--- src/rtl/fifo_pkg.sv ---
// Shared helpers for the byte FIFOs: byte width, ceil-log2 and pointer-width sizing.
package fifo_pkg;

  localparam int BYTE = 8;

  function automatic int clog2(input int value);
    int r;
    int v;
    r = 0;
    v = value - 1;
    while (v > 0) begin
      r++;
      v = v >> 1;
    end
    return r;
  endfunction

  // Index width for a table of `depth` entries, never narrower than one bit.
  function automatic int ptr_w(input int depth);
    return (clog2(depth) < 1) ? 1 : clog2(depth);
  endfunction

endpackage

--- src/rtl/fifo_mi_lane.sv ---
// Maps a multi-byte write starting at tail onto storage slots: per-slot write
// enable plus which data_i lane feeds that slot, with wrap past the last slot.
module fifo_mi_lane
  import fifo_pkg::*;
#(
  parameter int INCUT       = 4,
  parameter int FIFO_LENGTH = 64
) (
  input  logic [ptr_w(FIFO_LENGTH)-1:0] tail,
  input  logic [5:0]                    w_count,
  input  logic                          accept,
  output logic [FIFO_LENGTH-1:0]        slot_we,
  output logic [ptr_w(INCUT)-1:0]       slot_sel [FIFO_LENGTH]
);

  localparam int PW = ptr_w(FIFO_LENGTH);
  localparam int AW = PW + 1;
  localparam int LW = ptr_w(INCUT);

  logic [AW-1:0] tail_ext;
  assign tail_ext = {1'b0, tail};

  for (genvar gi = 0; gi < FIFO_LENGTH; gi++) begin : g_slot
    localparam logic [AW-1:0] SLOT      = AW'(gi);
    localparam logic [AW-1:0] SLOT_WRAP = AW'(gi + FIFO_LENGTH);
    logic [AW-1:0] off;

    // Distance of this slot from tail, going forward around the ring.
    assign off           = (SLOT >= tail_ext) ? (SLOT - tail_ext) : (SLOT_WRAP - tail_ext);
    assign slot_we[gi]   = accept && (32'(off) < 32'(w_count));
    assign slot_sel[gi]  = LW'(off);
  end

endmodule

--- src/rtl/fifo_mi.sv ---
// Multi-input byte FIFO: queues 1..INCUT bytes per write (all or nothing),
// drains one byte per read with first-word-fall-through output.
module fifo_mi
  import fifo_pkg::*;
#(
  parameter int INCUT       = 4,
  parameter int FIFO_LENGTH = 64
) (
  input  logic                               clk,
  input  logic                               reset,
  input  logic                               enable,
  input  logic [INCUT*8-1:0]                 data_i,
  input  logic                               w_en,
  input  logic [5:0]                         w_count,
  output logic                               w_drop,
  input  logic                               r_en,
  output logic [7:0]                         data_o,
  output logic                               empty,
  output logic                               full,
  output logic [clog2(FIFO_LENGTH+1)-1:0]    level,
  output logic [clog2(FIFO_LENGTH+1)-1:0]    space
);

  localparam int PW  = ptr_w(FIFO_LENGTH);
  localparam int AW  = PW + 1;
  localparam int LVW = clog2(FIFO_LENGTH + 1);
  localparam int LW  = ptr_w(INCUT);

  logic [BYTE-1:0] mem_q [FIFO_LENGTH];
  logic [BYTE-1:0] mem_d [FIFO_LENGTH];
  logic [PW-1:0]   head_q, head_d, tail_q, tail_d;
  logic [LVW-1:0]  level_q, level_d, space_w;
  logic            w_drop_q, w_drop_d;

  logic                 wc_ok, accept, pop;
  logic [AW-1:0]        tail_sum, head_sum;
  logic [FIFO_LENGTH-1:0] slot_we;
  logic [LW-1:0]        slot_sel [FIFO_LENGTH];
  logic [BYTE-1:0]      lane_byte [INCUT];

  for (genvar gi = 0; gi < INCUT; gi++) begin : g_lane
    assign lane_byte[gi] = data_i[gi*BYTE +: BYTE];
  end

  fifo_mi_lane #(
    .INCUT       (INCUT),
    .FIFO_LENGTH (FIFO_LENGTH)
  ) u_lane (
    .tail     (tail_q),
    .w_count  (w_count),
    .accept   (accept),
    .slot_we  (slot_we),
    .slot_sel (slot_sel)
  );

  always_comb begin
    space_w  = LVW'(FIFO_LENGTH) - level_q;
    // Acceptance looks only at pre-edge space; a same-cycle read gives no credit.
    wc_ok    = (w_count != 6'd0) && (int'(w_count) <= INCUT) && (int'(w_count) <= int'(space_w));
    accept   = enable && w_en && wc_ok;
    w_drop_d = enable && w_en && (w_count != 6'd0) && !wc_ok;
    pop      = enable && r_en && (level_q != '0);

    tail_sum = {1'b0, tail_q} + AW'(w_count);
    head_sum = {1'b0, head_q} + AW'(1);

    tail_d = tail_q;
    if (accept) begin
      tail_d = (tail_sum >= AW'(FIFO_LENGTH)) ? PW'(tail_sum - AW'(FIFO_LENGTH)) : PW'(tail_sum);
    end

    head_d = head_q;
    if (pop) begin
      head_d = (head_sum >= AW'(FIFO_LENGTH)) ? PW'(head_sum - AW'(FIFO_LENGTH)) : PW'(head_sum);
    end

    level_d = level_q + (accept ? LVW'(w_count) : '0) - LVW'(pop);
  end

  for (genvar gi = 0; gi < FIFO_LENGTH; gi++) begin : g_mem
    assign mem_d[gi] = slot_we[gi] ? lane_byte[slot_sel[gi]] : mem_q[gi];
  end

  // Storage is deliberately not cleared by reset.
  always_ff @(posedge clk) begin
    mem_q <= mem_d;
  end

  always_ff @(posedge clk) begin
    if (reset) begin
      head_q   <= '0;
      tail_q   <= '0;
      level_q  <= '0;
      w_drop_q <= 1'b0;
    end else begin
      head_q   <= head_d;
      tail_q   <= tail_d;
      level_q  <= level_d;
      w_drop_q <= w_drop_d;
    end
  end

  assign level  = level_q;
  assign space  = space_w;
  assign empty  = (level_q == '0);
  assign full   = (level_q == LVW'(FIFO_LENGTH));
  assign w_drop = w_drop_q;
  assign data_o = (level_q != '0) ? mem_q[head_q] : 8'h00;

endmodule

--- config.mk ---
export PLATFORM = asap7
export DESIGN_NAME = fifo_mi
export DESIGN_NICKNAME = d
export VERILOG_FILES = /design/src/rtl/fifo_pkg.sv /design/src/rtl/fifo_mi_lane.sv /design/src/rtl/fifo_mi.sv
export SDC_FILE = /design/constraint.sdc
export NUM_CORES = 1
export LEC_CHECK = 0
export ABC_AREA = 1
export BUFFER_PORTS_ARGS = -buffer_cell BUFx2_ASAP7_75t_R
export CORE_MARGIN = 1
export CORE_UTILIZATION = 63
export CORNER = TC
export DETAILED_ROUTE_END_ITERATION = 6
export PLACE_DENSITY = 0.82
export SYNTH_ARGS = -nofsm -noshare
export SYNTH_HDL_FRONTEND = slang
export SYNTH_SLANG_ARGS = --single-unit
--- constraint.sdc ---
# times in ps, capacitances in fF
create_clock -name clk -period 600 [get_ports clk]
set_input_delay 90 -clock clk [delete_from_list [all_inputs] [get_ports clk]]
set_output_delay 90 -clock clk [all_outputs]
set_load 5 [all_outputs]
==> out/results.ini, run 1 <==
[run_status]
outcome=complete, but fails checks
violations=setup timing

[pwr]
pwr_density_cell_nw_per_um2=10320
irDropWorstVdd_mv=4.102
share_comb_of_total_power=0.353
sw_frac_of_total=0.3109
switchingPower_mw=1.346
power.leakage_nw=394.3
finalPower_mw=4.328
clock_power_share=0.175
p_int_mw=2.982
seq_power_share=0.473

[yosys]
synth_top_cell_area_share=0.3822
ys_seq_area_frac=0.3822
ys_ff_latch=532
netlist_top_cells_area=DFFHQNx1, AO21x1, NOR2x1
yosysMostFrequentCell=AO21x1
synth_top_area_cell=DFFHQNx1
syn_nets=3290
yosysUniqueCellTypes=37
synthFlopType=DFFHQNx1
yosys_warnings=1
syn_avg_cell_area_um2=0.1253
syn_area_um2=405.9
synthArstFlopShare=0
syn_inst=3239
yosys-top-cells-count=AO21x1, DFFHQNx1, NOR2x1

[timing]
min_period_over_period=1.005
slew_headroom=0.2911
setup_ws_ps=-2.769
fin_skew_ps=12.92
rsz0062_at_grt=yes
post-route-min-period_ps=602.8
slew_viol_final=0
hold_viol_final=0
setup_tns_ps=-6.720
fmax_mhz=1659
setup_viol=4
worst_pin_slew_ps=226.8

[global_routing]
track_usage=0.1609
grt_first_pass_wirelength_um=15170
grt_start_max_net_pins=83
grt_pass1_vias=25810
grt-ovfl-total=0

[clock_tree]
cts_buffers=27
cts-root-buf=BUFx8
clock_latency_ps=105
cts_buffer_depth=3
cts_sinks=532
h-tree-depth=1
clk_pin_slew_ps=18
cts_tree=done

[floorplan]
ioPinCount=68
num_rows=93
die_area_um2=749.8
core_um2=635.9
initial_core_util=0.6383
die-width_um=27.38
die_h_um=27.38

[cells_and_area]
stdcell_count=3421
drive_gt1_frac=0.2873
area_delta_synth_final_pct=3.341
utilization=0.6596
fillers=3203
multiInputGateArea_um2=223.9
antenna_cells=0
regArea_um2=155.2
final_nets=3220

[setup_path]
r2r_cells=13
r2r_start=level[2]$_SDFF_PP0_
rr_endpoint=mem_q[140]$_DFFE_PP_
arrival_ps=513
rrSetupSlack_ps=12
startpoint_type=flip-flop
worstSetupPathType=flip-flop to output pin
endpoint_kind=output pin
required_ps=510
cp_max_fo=66

[placement]
io_buffers=67
dp_cells=3359
gp_congestion=0.6158
dp_hpwl_um=6737

[routing]
vias=29570
wl_um=10510
drc=0
drtPass1Iterations=4
viasPerCell=8.643
ant_nets=0
first_iter_violations=961
wl_per_cell_um=3.071

[hold_path]
holdPathEnd=level[5]$_SDFF_PP0_
hp-start=reset
hold_depth=2
min_path_type=input pin to flip-flop

[run]
max_cap_violations=0

worst max-delay path, stage by stage, from the launching register on:
cell	delay [ps]
DFFHQNx3	72
BUFx6f	28
INVx6	13
NOR2x2	14
INVx3	14
BUFx12f	29
OA21x2	37
OA21x2	24
AO221x1	30
AND3x1	31
AOI211x1	20
OA21x2	40
BUFx6f	23
how the worst max path moves through the flow:
stage	from	end	slack, ps	cells past startpoint
after floorplan	w_count[1]	level[4]$_SDFF_PP0_	81	15
final	head_q[0]$_SDFFE_PP0P_	data_o[7]	-3	12
after global routing	head_q[0]$_SDFFE_PP0P_	data_o[0]	-2	12
after detailed placement	level[2]$_SDFF_PP0_	mem_q[79]$_DFFE_PP_	43	11
after global placement	level[2]$_SDFF_PP0_	mem_q[79]$_DFFE_PP_	47	11
after CTS	head_q[0]$_SDFFE_PP0P_	data_o[4]	-11	9
metrics by stage:
stage               worst slack (ps)  cell area [um2]  hold WS (ps)
finish                        -2.769            419.5         16.91
detailed placement             42.53            405.3         64.41
global placement               47.50            405.3         64.54
CTS                           -11.21            417.4         11.84
global route                  -2.152            419.5         15.27
floorplan                      81.34            405.9         63.37
power groups by stage:
stage	registers [mW]	clock network [mW]	logic, mW
2_1_floorplan	2.04	0	1.33
3_3_place_gp	2.08	0	1.47
3_5_place_dp	2.08	0	1.49
4_1_cts	2.05	0.748	1.50
5_1_grt	2.06	0.775	1.58
6_report	2.05	0.755	1.53
flip-flops by register name, indices dropped and copies added, names as in the netlist:
signal / cells
mem_q: 512
level: 7
head_q: 6
w_drop: 1
tail_q: 6
area by class of cell:
type,count,area share
timing repair inverter,2,0.0002781
multi-input combinational,2284,0.5338
sequential,532,0.3699
timing repair buffer,146,0.03313
clock buffer,44,0.02649
clock inverter,4,0.0009733
inverter,176,0.01915
tap,233,0.01620
what timing repair did:
action / in CTS / in global routing
cloned: 1 / 3
setup buffers: 3 / 7
hold buffers: 0 / 0
endpoints found under the setup margin: 8 / 8
pin swaps: 0 / 8
gates resized for setup: 12 / 27
hold endpoints to repair: 0 / 0
logic make-up (layout without fill, tap and decap cells):
family	count (synthesis)	count (layout)	synth area share
compound gates	1262	1262	0.3005
flops	532	532	0.3822
buf+inv	423	372	0.06642
fa+ha+maj	108	108	0.03635
simple gates	875	875	0.1991
xor+xnor	39	39	0.01541
metal layers:
layer	vias up	GRT usage	routed length, um	share of wire
M1	10750	-	-	-
M2	15990	0.3759	3427	0.33
M3	2583	0.3195	4976	0.47
M4	236	0.04972	1691	0.16
M5	6	0.04184	404	0.038
M6	0	0	7	0.00067
M7	-	0	0	0
placed cells by master (no fill, tap or decap), drive strengths merged, types with 2 or more instances in the layout:
master,instances
AND2,70
AND3,13
AO21,717
AO221,25
AO32,2
AOI21,37
AOI211,4
BUF,190
DFFHQN,532
FA,8
INV,182
MAJ,100
NAND2,247
NAND3,16
NOR2,467
NOR3,5
OA21,365
OA211,87
OAI21,24
OR2,2
OR3,53
XOR2,38
Note: power is estimated with default switching activity, not from simulation.
==> inputs of run 2 (changes only) <==
CORE_UTILIZATION = 45   (was 63)
PLACE_DENSITY = not set   (was 0.82)
SLEW_MARGIN = 15   (was not set)
==> run 2 against run 1 <==
Effect of this change:
- the flow still finishes with violations (setup timing)
- register-to-register slack worse by 8 ps
- count of clock-buffer cells in the layout fell by 1
- combinational power is essentially flat
- total power grew 1.6%
- worst setup slack lost 1.7 ps
- global-route usage fell by 3.5 points
==> out/results.ini, run 2 (synthesis results as in run 1) <==
[run_status]
outcome=complete, but fails checks
violations=setup timing

[cells_and_area]
layout_common_cells=AO21x1, DFFHQNx1, NOR2x1
largest_reg_flops=512
top_register=mem_q
drive_gt1_frac=0.2923
final_nets=3230
utilization=0.4774
regArea_um2=155.2
final_common_cell=AO21x1
fillers=4415
area_delta_synth_final_pct=4.684
multiInputGateArea_um2=224.0
antenna_cells=0

[routing]
wl_per_cell_um=3.267
vias=29670
first_iter_violations=622
drtPass1Iterations=4
wl_um=11360
drc=0
viasPerCell=8.530
ant_nets=0

[floorplan]
die_area_um2=1026
initial_core_util=0.4560
num_rows=110
die_h_um=32.03
die-width_um=32.03
ioPinCount=68
core_um2=890.1

[setup_path]
endpoint_kind=output pin
worstSetupPathType=flip-flop to output pin
startpoint_type=flip-flop
arrival_ps=514
required_ps=510
cp_max_fo=59

[clock_tree]
clock_latency_ps=108
clk_pin_slew_ps=18
cts_buffers=29
cts-root-buf=BUFx8
cts_sinks=532
h-tree-depth=1
cts_tree=done
cts_buffer_depth=3

[global_routing]
grt-ovfl-total=0
track_usage=0.1262
grt_start_max_net_pins=76
grt_pass1_vias=25000
grt_first_pass_wirelength_um=15910

[timing]
min_period_over_period=1.007
post-route-min-period_ps=604.5
hold_viol_final=0
fin_skew_ps=13.78
setup_ws_ps=-4.487
setup_viol=4
fmax_mhz=1654
rsz0062_at_grt=yes
setup_tns_ps=-12.96
worst_pin_slew_ps=243.6
slew_headroom=0.2389
slew_viol_final=0

[pwr]
power.leakage_nw=401.6
pwr_density_cell_nw_per_um2=10350
irDropWorstVdd_mv=3.625

[placement]
dp_hpwl_um=7225
io_buffers=67
dp_slack_ps=59.26
gp_congestion=0.6008

[hold_path]
min_path_type=input pin to flip-flop

[run]
max_cap_violations=0

run 2: changes by cell type in the layout (fill, tap and decap cells not counted), sizes merged:
cell / delta
BUF: +9
INV: +3
CKINVDC: +2
run 2: final cells by class:
cell class | instances | share of cell area
multi-input cells | 2284 | 0.5271
flip-flops and latches | 532 | 0.3653
repair buffers | 156 | 0.03881
clock buffers | 43 | 0.02749
well taps | 276 | 0.01894
inverters | 176 | 0.01884
clock inverters | 11 | 0.003534
run 2: per-stage QoR:
stage | total power, mW | instance area [um2] | std cells | hold slack, ps
6_report | 4.399 | 424.9 | 3478 | 16.38
5_1_grt | 4.508 | 424.9 | 3478 | 14.15
4_1_cts | 4.383 | 422.2 | 3467 | 12.27
3_5_place_dp | 3.586 | 406.9 | 3405 | 64.42
3_3_place_gp | 3.571 | 406.9 | 3405 | 64.53
2_1_floorplan | 3.376 | 405.9 | 3239 | 63.37
run 2: worst max-delay path: stages, from the launching register on:
cell and delay (ps):
DFFHQNx3 69, BUFx6f 22, BUFx6f 17, INVx6 8, NOR2x2 14, INVx3 15, BUFx16f 26, OA21x2 36
OA211x2 37, OR3x1 33, AO21x1 31, AO21x1 26, AOI21x1 16, BUFx3 29
run 2: final timing paths:
check                                             from                    to  slack (ps)  depth (start not counted)
worst max-delay path            head_q[0]$_SDFFE_PP0P_             data_o[4]          -4                         13
worst min-delay path                             reset   level[5]$_SDFF_PP0_          16                          2
worst max register to register     level[2]$_SDFF_PP0_  mem_q[220]$_DFFE_PP_           4                         13
worst min register to register    mem_q[149]$_DFFE_PP_  mem_q[149]$_DFFE_PP_          65                          2
run 2: metal layers:
layer,up-vias,share of wire,GRT usage,routed length (um)
M6,0,0,0,0
M2,16830,0.39,0.3099,4412
M4,135,0.11,0.02787,1235
M3,1927,0.49,0.2589,5515
M5,2,0.018,0.01546,200
M7,-,0,0,0
M1,10780,-,-,-
run 2: where the power goes:
group	leakage, nW	switching, mW	internal (mW)	total, mW
registers	118	0.273	1.77	2.04
clock network	19.5	0.390	0.420	0.811
logic	264	0.706	0.840	1.55
total	402	1.37	3.03	4.40
run 2: what timing repair did:
action                                 4_1_cts  5_1_grt
cloned                                       3        3
endpoints found under the hold margin        0        0
pin swaps                                   10       36
hold buffers                                 0        0
setup endpoints to repair                    8       94
gates resized for setup                     39       32
setup buffers                                6        9
